<file path="src/rtl/pwm_meas.sv">
// PWM period / high-time meter with synchronizer, timeout and saturating counters.
// Optional serial duty-ratio divider is built only when PWM_MEAS_DUTY_EN is defined.
module pwm_meas #(
  parameter int CNT_W = 8
) (
  input  logic             clk,
  input  logic             rst_n,
  input  logic             pwm_in,
  output logic [CNT_W-1:0] period,
  output logic [CNT_W-1:0] high_time,
  output logic             meas_valid,
  output logic             timeout,
  output logic             level,
  output logic [7:0]       duty,
  output logic             duty_valid,
  output logic             busy
);

  localparam logic [CNT_W-1:0] CNT_MAX = '1;

  logic             sync1_q, sync_q, prev_q;
  logic             rise;
  logic [CNT_W-1:0] cnt_q, cnt_d, hcnt_q, hcnt_d;
  logic [CNT_W-1:0] period_q, period_d, high_q, high_d;
  logic             armed_q, armed_d, timeout_q, timeout_d, meas_q, meas_d;

  assign rise = sync_q & ~prev_q;

  // A rise always wins over saturation, so timeout only fires on a quiet cycle.
  always_comb begin
    cnt_d     = cnt_q;
    hcnt_d    = hcnt_q;
    period_d  = period_q;
    high_d    = high_q;
    armed_d   = armed_q;
    timeout_d = timeout_q;
    meas_d    = 1'b0;
    if (rise) begin
      cnt_d     = CNT_W'(1);
      hcnt_d    = CNT_W'(1);
      armed_d   = 1'b1;
      timeout_d = 1'b0;
      if (armed_q) begin
        period_d = cnt_q;
        high_d   = hcnt_q;
        meas_d   = 1'b1;
      end
    end else begin
      if (cnt_q != CNT_MAX) cnt_d = cnt_q + CNT_W'(1);
      if (sync_q && hcnt_q != CNT_MAX) hcnt_d = hcnt_q + CNT_W'(1);
      if (cnt_q == CNT_MAX) begin
        timeout_d = 1'b1;
        armed_d   = 1'b0;
        period_d  = '0;
        high_d    = '0;
      end
    end
  end

  always_ff @(posedge clk or negedge rst_n) begin
    if (!rst_n) begin
      sync1_q   <= 1'b0;
      sync_q    <= 1'b0;
      prev_q    <= 1'b0;
      cnt_q     <= '0;
      hcnt_q    <= '0;
      period_q  <= '0;
      high_q    <= '0;
      armed_q   <= 1'b0;
      timeout_q <= 1'b0;
      meas_q    <= 1'b0;
    end else begin
      sync1_q   <= pwm_in;
      sync_q    <= sync1_q;
      prev_q    <= sync_q;
      cnt_q     <= cnt_d;
      hcnt_q    <= hcnt_d;
      period_q  <= period_d;
      high_q    <= high_d;
      armed_q   <= armed_d;
      timeout_q <= timeout_d;
      meas_q    <= meas_d;
    end
  end

  assign period     = period_q;
  assign high_time  = high_q;
  assign meas_valid = meas_q;
  assign timeout    = timeout_q;
  assign level      = sync_q;

`ifdef PWM_MEAS_DUTY_EN
  logic             busy_q, busy_d, dv_q, dv_d, sat_q, sat_d;
  logic [2:0]       bit_q, bit_d;
  logic [CNT_W-1:0] rem_q, rem_d, div_q, div_d;
  logic [CNT_W:0]   shifted;
  logic [7:0]       quo_q, quo_d, duty_q, duty_d;

  // Restoring division of high_time*256 by period; high >= period clamps to full scale.
  always_comb begin
    busy_d  = busy_q;
    dv_d    = 1'b0;
    sat_d   = sat_q;
    bit_d   = bit_q;
    rem_d   = rem_q;
    div_d   = div_q;
    quo_d   = quo_q;
    duty_d  = duty_q;
    shifted = {rem_q, 1'b0};
    if (meas_q && period_q != '0) begin
      busy_d = 1'b1;
      bit_d  = 3'd0;
      rem_d  = high_q;
      div_d  = period_q;
      sat_d  = (high_q >= period_q);
      quo_d  = 8'd0;
    end else if (busy_q) begin
      if (shifted >= {1'b0, div_q}) begin
        rem_d = CNT_W'(shifted - {1'b0, div_q});
        quo_d = {quo_q[6:0], 1'b1};
      end else begin
        rem_d = shifted[CNT_W-1:0];
        quo_d = {quo_q[6:0], 1'b0};
      end
      bit_d = bit_q + 3'd1;
      if (bit_q == 3'd7) begin
        busy_d = 1'b0;
        dv_d   = 1'b1;
        duty_d = sat_q ? 8'hFF : quo_d;
      end
    end
  end

  always_ff @(posedge clk or negedge rst_n) begin
    if (!rst_n) begin
      busy_q <= 1'b0;
      dv_q   <= 1'b0;
      sat_q  <= 1'b0;
      bit_q  <= 3'd0;
      rem_q  <= '0;
      div_q  <= '0;
      quo_q  <= 8'd0;
      duty_q <= 8'd0;
    end else begin
      busy_q <= busy_d;
      dv_q   <= dv_d;
      sat_q  <= sat_d;
      bit_q  <= bit_d;
      rem_q  <= rem_d;
      div_q  <= div_d;
      quo_q  <= quo_d;
      duty_q <= duty_d;
    end
  end

  assign duty       = duty_q;
  assign duty_valid = dv_q;
  assign busy       = busy_q;
`else
  assign duty       = 8'd0;
  assign duty_valid = 1'b0;
  assign busy       = 1'b0;
`endif

endmodule

</file>
<file path="config.mk">
export PLATFORM = asap7
export DESIGN_NAME = pwm_meas
export DESIGN_NICKNAME = d
export VERILOG_FILES = /design/src/rtl/pwm_meas.sv
export SDC_FILE = /design/constraint.sdc
export NUM_CORES = 1
export LEC_CHECK = 0
export BUFFER_PORTS_ARGS = -buffer_cell BUFx3_ASAP7_75t_R
export CORE_UTILIZATION = 30
export CORNER = BC
export DETAILED_ROUTE_END_ITERATION = 8
export GPL_ROUTABILITY_DRIVEN = 0
export PLACE_DENSITY = 0.59
export SLEW_MARGIN = 20
export SYNTH_ARGS = -nofsm -noshare
export SYNTH_HDL_FRONTEND = slang
export SYNTH_SLANG_ARGS = --single-unit
</file>
<file path="constraint.sdc">
# times in ps, capacitances in fF
create_clock -name clk -period 160 [get_ports clk]
set_input_delay 24 -clock clk [delete_from_list [all_inputs] [get_ports clk]]
set_output_delay 24 -clock clk [all_outputs]
set_load 3 [all_outputs]
</file>
==> flow_summary.yaml, run 1 <==
detailed_routing:
  drt_wl_total_um: 465
  drt_iter0_drc: 28
  vias: 1745
  drc_errors: 0
  dr.pass1.iters: 2
  m4_length_um: 40
  drtAntennaViolNets: 0
  drt-wirelength-per-cell_um: 1.44
  routed-wl-m3_um: 224
  dr.max_layer_used: "M5"
  wl_m2_um: 186
  drt-vias-per-instance: 5.40
run:
  max_cap_violations: 0
critical_path:
  cp.required_ps: 196
  arrival_ps: 192
  rr_startpoint: "cnt_q[1]"
  timing.rr.end: "cnt_q[6]"
  rr_worst_depth: 4
  crit_path_start_kind: "flop"
  worstSetupPathType: "flop to flop"
  crit_path_max_fanout: 6
  rrSetupSlack_ps: 5
  worstSetupEndpointType: "flop"
final_layout:
  design_area_um2: 34.4
  area_delta_synth_final_pct: 28.9
  nNetsFinal: 257
  fin_cells: 323
  multi_input_area_um2: 8.72
  seq_area_um2: 14.4
  n_antenna_cell: 0
  final_common_cell: "BUFx3"
  drive_above_1_share_pct: 32.9
  fill_cells: 456
  mostFrequentLayoutCells: "48 x BUFx3, 38 x DFFASRHQNx1, 38 x TIEHIx1, 27 x INVx1, 16 x OAI22x1"
global_route:
  grt_max_degree: 39
  first_global_vias: 1628
  grt_pass1_wl_um: 768
  grt.total_usage_pct: 4.46
  grt.overflow.total: 0
synthesis:
  synth_area_leaders: "DFFASRHQNx1 54%, OAI22x1 8.7%, INVx1 4.4%, BUFx2 4.1%, OAI21x1 3.5%"
  ys_seq_elements: 38
  yosysWarningCount: 1
  ys_seq_area_share_pct: 54.0
  synth_cells: 168
  ys_types: 30
  synth_largest_area_cell: "DFFASRHQNx1"
  synth_top_area_share_pct: 54.0
  synth_area_um2: 26.7
  syn_area_per_cell_um2: 0.159
placement:
  placed_area_um2: 32.6
  place_inst: 306
  dp_hpwl_um: 337
  place.port_buffers: 21
sta:
  max_freq_mhz: 6440
  fin_crit_ps: 155
  finalSetupTns_ps: 0
  setup_viol_count_final: 0
  fin_worst_skew_ps: 3.97
  final_max_slew_viol_count: 0
  tightest_slew_ps: 82.2
  timing.final.crit_share_pct: 97.0
  hold_viol: 0
  max_slew_margin_pct: 74.3
clocking:
  tritoncts: "built"
  clock-root-buffer: "BUFx2"
  cts_buffer_depth: 2
  clk_latency_ps: 40
  cts_buffers: 5
  numClockSinks: 38
  clkTransAtPathRegs_ps: 28
  h-tree-depth: 2
floorplan:
  die_h_um: 11.4
  die_w_um: 11.4
  core_um2: 86.3
  pin_count: 32
  die-area_um2: 131
  start_util_pct: 30.9
  row_count: 34
worst_hold_path:
  hold_class: "input pin to flop"
  min-delay-start: "pwm_in"
  whs_endpoint: "sync1_q"
  whs_path_depth: 3
power:
  p_total_w: 0.000879
  power.leakage_nw: 15.9
  p_per_area_nw_per_um2: 25600
  comb_power_share_pct: 32.2
  ir_drop_v: 0.00612
  switching_power_w: 0.000305
  p_seq_share_pct: 40.4
  swShare_pct: 34.7
  clkPwrFrac_pct: 27.4
  internal-power_w: 0.000574
outcome:
  outcome: "finished clean"
[metrics by stage]
step / util, % / worst slack, ps / hold slack [ps]
2_1_floorplan: - / -15.4 / 7.10
3_3_place_gp: 37.8 / 12.2 / 24.3
3_5_place_dp: 37.8 / 10.1 / 24.4
4_1_cts: 39.2 / 1.08 / 2.39
5_1_grt: 39.9 / -0.260 / 0.587
6_report: 39.9 / 4.81 / 2.71
[worst max-delay path: stages, from the launching register on]
cell and delay (ps):
DFFASRHQNx1 48, OR4x1 37, BUFx3 22, OR4x2 31
AND3x1 13
[cells in the mapped netlist (all sizes together)]
master     number
DFFASRHQN      38
INV            29
BUF            22
OAI22          16
OR4             9
OAI21           8
OR3             8
AND3            5
NAND2           5
OR2             4
AND2            3
AO21            3
AOI21           3
OA211           3
AOI22           2
NOR2            2
OA21            2
AO32            1
NOR3            1
OR5             1
TIEHI           1
TIELO           1
XOR2            1
[flip-flops by register name, indices dropped and copies added, names as in the netlist]
name        cells
period          8
prev_q          1
level           1
hcnt_q          8
timeout         1
armed_q         1
cnt_q           8
meas_valid      1
sync1_q         1
high_time       8
[layout make-up]
class                           instances  area share [%]
Clock buffer                            7            2.25
Clock inverter                          1           0.254
Inverter                               29            3.90
Multi-Input combinational cell         77            25.4
Sequential cell                        38            41.9
Tap cell                               68            5.77
Tie cell                               48            6.11
Timing Repair Buffer                   55            14.5
[routing by layer]
layer  track usage [%]  up-vias
M7                   0        -
M6                   0        0
M5                1.71        0
M4                1.44       17
M3                8.74       78
M2                9.99      980
M1                   -      670
[how the worst max path moves through the flow]
stage / start / to / slack (ps) / depth (start not counted)
floorplan: cnt_q[1] / period[1] / -15 / 7
global placement: prev_q / high_time[6] / 12 / 5
detailed placement: hcnt_q[2] / hcnt_q[6] / 10 / 4
CTS: level / level / 1 / 3
global route: level / level / -0.3 / 3
finish: cnt_q[1] / cnt_q[6] / 5 / 4
[kinds of logic after synthesis]
family                    share of synthesized area [%]
xor gates and xnor gates                          0.601
DFF                                                54.0
AOI/OAI and AO/OA                                  18.1
other                                             0.328
and+or+nand+nor                                    13.8
buffers and inverters                              13.1
[repair_timing]
| action | CTS | global route |
|---|---|---|
| hold buffers | 3 | 0 |
| endpoints found under the hold margin | 39 | 0 |
| gates resized for setup | 0 | 7 |
| gates cloned | 0 | 1 |
| pin swaps | 0 | 1 |
| setup buffers | 1 | 4 |
| endpoints found under the setup margin | 1 | 17 |
[power groups by stage]
stage / Clock [W] / Sequential [W] / Combinational, W
after floorplan: 0 / 0.000374 / 0.000182
after global placement: 0 / 0.000364 / 0.000273
after detailed placement: 0 / 0.000365 / 0.000276
after CTS: 0.000244 / 0.000356 / 0.000279
after global routing: 0.000257 / 0.000359 / 0.000297
final: 0.000241 / 0.000355 / 0.000283
(Power assumes the default switching activity.)
==> run 2, diff against run 1 <==
Settings changed: GPL_TIMING_DRIVEN from default to 0.
==> run 2 against run 1 <==
Compared with the run above:
- the run now ends with setup timing unresolved
- sequential power about the same
- non-clock buffer count increased by 14
- cell area increased by 3.7%
- clock power decreased by 22%
- largest cell class unchanged
- highest routed layer unchanged
==> flow_summary.yaml, run 2 (synthesis gave the netlist of run 1 again) <==
clocking:
  cts_buffers: 5
  clkTransAtPathRegs_ps: 26
  h-tree-depth: 2
  clock-root-buffer: "BUFx2"
  clk_latency_ps: 38
  tritoncts: "built"
  numClockSinks: 38
  cts_buffer_depth: 2
run:
  max_cap_violations: 0
sta:
  final_max_slew_viol_count: 0
  setup_viol_count_final: 10
  fin_crit_ps: 161
  timing.final.crit_share_pct: 101
  max_freq_mhz: 6190
  hold_viol: 0
  rsz0062_at_grt: "true"
  fin_worst_skew_ps: 3.53
  fin_ws_ps: -1.46
  max_slew_margin_pct: 72.8
  tightest_slew_ps: 87.1
global_route:
  first_global_vias: 1599
  grt.overflow.total: 0
  grt.total_usage_pct: 4.42
  grt_max_degree: 39
  grt_pass1_wl_um: 754
critical_path:
  worstSetupPathType: "flop to flop"
  crit_path_max_fanout: 5
  rrSetupSlack_ps: -1
  arrival_ps: 186
  crit_path_start_kind: "flop"
  worstSetupEndpointType: "flop"
  cp.required_ps: 185
final_layout:
  mostFrequentLayoutCells: "45 x BUFx3, 38 x DFFASRHQNx1, 38 x TIEHIx1, 27 x INVx1, 21 x BUFx2"
  nNetsFinal: 271
  fin_cells: 336
  drive_above_1_share_pct: 36.2
  design_area_um2: 35.6
  n_antenna_cell: 0
  area_delta_synth_final_pct: 33.6
  final_common_cell: "BUFx3"
placement:
  placed_area_um2: 32.5
  place.port_buffers: 21
  place_inst: 303
  dp_hpwl_um: 305
floorplan:
  row_count: 34
  die_h_um: 11.4
  core_um2: 86.3
  pin_count: 32
  die-area_um2: 131
  die_w_um: 11.4
  start_util_pct: 30.9
detailed_routing:
  drt_wl_total_um: 466
  drt-wirelength-per-cell_um: 1.39
  drt_iter0_drc: 28
  vias: 1765
  dr.pass1.iters: 2
  drc_errors: 0
  drtAntennaViolNets: 0
  drt-vias-per-instance: 5.25
power:
  p_total_w: 0.000859
  ir_drop_v: 0.00512
  power.leakage_nw: 17.8
  p_per_area_nw_per_um2: 24100
outcome:
  outcome: "finished with violations"
  failed_checks: "setup timing"
worst_hold_path:
  hold_class: "input pin to async pin"
## run 2: changes by cell type in the layout (fill, tap and decap cells not counted)
cell and change:
BUFx12f +2, INVx5 +1, BUFx3 -3, INVx3 +1
INVx4 -2, AO21x2 -1, BUFx12 -1, OR3x2 +1
OR3x1 -1, BUFx6f +2, BUFx2 +13, AO21x1 +1
## run 2: worst paths after layout
kind	from	endpoint	cells past startpoint
worst max-delay path	prev_q	period[4]	8
worst min-delay path	rst_n	meas_valid	2
worst max register to register	prev_q	period[4]	8
worst min register to register	sync1_q	level	1
max in group asynchronous	rst_n	cnt_q[6]	2
min in group clk	pwm_in	sync1_q	3
## run 2: worst max-delay path, cell delays in order (launching register included)
cell and delay (ps):
DFFASRHQNx1 45, BUFx6f 17, INVx5 5, OR3x2 15, INVx3 6, AO21x1 17, BUFx6f 15, BUFx12f 14
OAI22x1 11
## run 2: final cells by class
class	instances	area (um2)
inverters	29	1.36
repair buffers	51	4.74
fillers	463	50.6
well taps	68	1.98
tie cells	48	2.10
clock inverters	1	0.0729
plain buffers	18	1.74
clock buffers	6	0.539
flip-flops and latches	38	14.4
multi-input cells	77	8.72
## run 2: where the power goes
| group | switching, W | leakage, nW | internal [W] |
|---|---|---|---|
| registers | 0.0000361 | 4.08 | 0.000320 |
| logic | 0.000153 | 13.3 | 0.000162 |
| clock network | 0.000114 | 0.419 | 0.0000738 |
## run 2: repair_timing
item / 4_1_cts / 5_1_grt
setup buffers: 15 / 11
hold buffers: 3 / 0
pin swaps: 3 / 8
endpoints found under the setup margin: 21 / 25
gates resized for setup: 8 / 3
hold endpoints to repair: 39 / 0
gates cloned: 1 / 0
## run 2: routing by layer
metal | part of all wire (%) | GRT usage (%) | wire, um | up-vias
M1 | - | - | - | 697
M5 | 2.8 | 1.46 | 13 | 0
M4 | 10 | 2.07 | 47 | 16
M3 | 47 | 8.25 | 219 | 86
M7 | 0 | 0 | 0 | -
M2 | 40 | 10.0 | 186 | 966
M6 | 0 | 0 | 0 | 0
## run 2: per-stage QoR
stage | utilization (%) | setup TNS [ps] | hold WS, ps | setup slack [ps]
2_1_floorplan | - | -153 | 7.10 | -15.4
3_3_place_gp | 37.7 | -318 | 24.3 | -26.9
3_5_place_dp | 37.7 | -326 | 24.4 | -26.7
4_1_cts | 40.8 | -136 | 4.26 | -8.73
5_1_grt | 41.3 | -80.4 | 3.02 | -5.66
6_report | 41.3 | -7.32 | 3.85 | -1.46
==> run 3, diff against run 2 <==
Settings changed: BUFFER_PORTS_ARGS -buffer_cell BUFx3_ASAP7_75t_R to default, CORE_UTILIZATION 30 to 40, DONT_BUFFER_PORTS from default to 1, PLACE_DENSITY 0.59 to 0.65.
Clock period 160 ps to 170 ps, I/O delays scaled along.
==> run 3 against run 2 <==
Compared with the run above:
- the run now ends clean
- power down 7.0%
- critical path depth down 1
- core utilization up 11 points
- clock skew up 1.0 ps
- clock-buffer cell count up 2
- hold slack better by 0.55 ps
- setup slack better by 4.8 ps
- sequential power down 5%
- final cell count down 9.2%
- sequential share of layout area up 2.7 points
- non-clock buffer count down 22
- die area down 21%
- critical endpoint is now high_time[2]
- largest power group unchanged
==> flow_summary.yaml, run 3 (synthesis gave the netlist of run 1 again) <==
final_layout:
  n_antenna_cell: 0
  seq_area_um2: 14.4
  design_area_um2: 33.4
  mostFrequentLayoutCells: "38 x DFFASRHQNx1, 38 x TIEHIx1, 27 x INVx1, 24 x BUFx3, 23 x BUFx2"
  drive_above_1_share_pct: 30.4
  fin_cells: 305
  fill_cells: 361
  nNetsFinal: 249
  multi_input_area_um2: 8.70
  area_delta_synth_final_pct: 25.2
  final_core_utilization_pct: 52.7
run:
  max_cap_violations: 0
worst_hold_path:
  hold_class: "input pin to async pin"
sta:
  max_freq_mhz: 6000
  final_max_slew_viol_count: 0
  hold_viol: 0
  max_slew_margin_pct: 61.6
  rsz0062_at_grt: "true"
  tightest_slew_ps: 123
  setup_viol_count_final: 0
  fin_crit_ps: 167
  fin_worst_skew_ps: 4.57
  timing.final.crit_share_pct: 98.0
  fin_ws_ps: 3.36
floorplan:
  die_w_um: 10.2
  die-area_um2: 103
  pin_count: 32
  core_um2: 63.4
  start_util_pct: 42.1
  die_h_um: 10.2
  row_count: 29
detailed_routing:
  vias: 1738
  drt_wl_total_um: 454
  drc_errors: 0
  dr.pass1.iters: 2
  drt_iter0_drc: 17
  drt-wirelength-per-cell_um: 1.49
  drtAntennaViolNets: 0
  drt-vias-per-instance: 5.70
clocking:
  clk_latency_ps: 39
  tritoncts: "built"
  cts_buffer_depth: 2
  h-tree-depth: 2
  numClockSinks: 38
  clkTransAtPathRegs_ps: 27
  cts_buffers: 5
  clock-root-buffer: "BUFx2"
global_route:
  grt_pass1_wl_um: 718
  grt_max_degree: 39
  first_global_vias: 1530
  grt.total_usage_pct: 5.71
  grt.overflow.total: 0
power:
  power.leakage_nw: 15.7
  ir_drop_v: 0.00435
  p_per_area_nw_per_um2: 23900
placement:
  dp_slack_ps: -17.0
  placed_area_um2: 30.4
  dp_hpwl_um: 294
  place_inst: 272
  place.port_buffers: 0
critical_path:
  arrival_ps: 200
  cp.required_ps: 203
  worstSetupEndpointType: "flop"
  worstSetupPathType: "flop to flop"
  crit_path_max_fanout: 6
  crit_path_start_kind: "flop"
outcome:
  outcome: "finished clean"
## run 3: cell types whose count changed in the layout (fill, tap and decap cells not counted), sizes merged
cell  delta
BUF     -20
INV      -1
## run 3: layout make-up
cell class	instances	share of cell area, %
clock buffers	8	2.53
flip-flops and latches	38	43.1
plain buffers	20	5.72
multi-input cells	77	26.0
tie cells	48	6.28
inverters	29	4.01
well taps	58	5.06
repair buffers	27	7.24
## run 3: worst paths after layout
check                          from      endpoint  depth (start not counted)  slack, ps
max                        cnt_q[4]  high_time[2]                          7          3
min                           rst_n      cnt_q[5]                          1          4
max reg2reg                cnt_q[4]  high_time[2]                          7          3
min reg2reg                 sync1_q         level                          1         32
max in group asynchronous     rst_n     hcnt_q[5]                          1        138
min in group clk             pwm_in       sync1_q                          3          8
## run 3: what timing repair did
action | 4_1_cts | 5_1_grt
pin swaps | 3 | 3
endpoints found under the hold margin | 39 | 0
resized for setup | 4 | 1
setup buffers | 12 | 10
hold buffers | 4 | 0
endpoints found under the setup margin | 19 | 17
cloned | 1 | 0
## run 3: metal layers
layer | share of wire [%] | routed length (um) | vias to the layer above | track usage, %
M7 | 0 | 0 | - | 0
M6 | 0 | 0 | 0 | 0
M5 | 3.1 | 14 | 0 | 1.97
M4 | 13 | 59 | 14 | 3.10
M3 | 46 | 207 | 99 | 10.6
M2 | 38 | 172 | 971 | 12.6
M1 | - | - | 654 | -
## run 3: worst max-delay path, cell delays in order, from the launching register on
cell         delay, ps
DFFASRHQNx1         42
BUFx3               17
OR4x2               36
NOR2x2              11
AO21x1              15
BUFx6f              15
BUFx6f              15
OAI22x1              9
## run 3: metrics by stage
| stage | total power [W] | hold slack (ps) | TNS (ps) |
|---|---|---|---|
| after floorplan | 0.000524 | 8.60 | -52.7 |
| after global placement | 0.000537 | 9.47 | -162 |
| after detailed placement | 0.000539 | 9.52 | -163 |
| after CTS | 0.000788 | 5.81 | 0 |
| after global routing | 0.000830 | 4.80 | 0 |
| final | 0.000799 | 4.40 | 0 |
## run 3: power breakdown
| part | total, W | internal (W) | leakage (nW) | switching (W) |
|---|---|---|---|---|
| combinational | 0.000239 | 0.000110 | 11.0 | 0.000129 |
| clock | 0.000221 | 0.000113 | 0.641 | 0.000107 |
| sequential | 0.000339 | 0.000301 | 4.08 | 0.0000373 |
| total | 0.000799 | 0.000524 | 15.7 | 0.000274 |
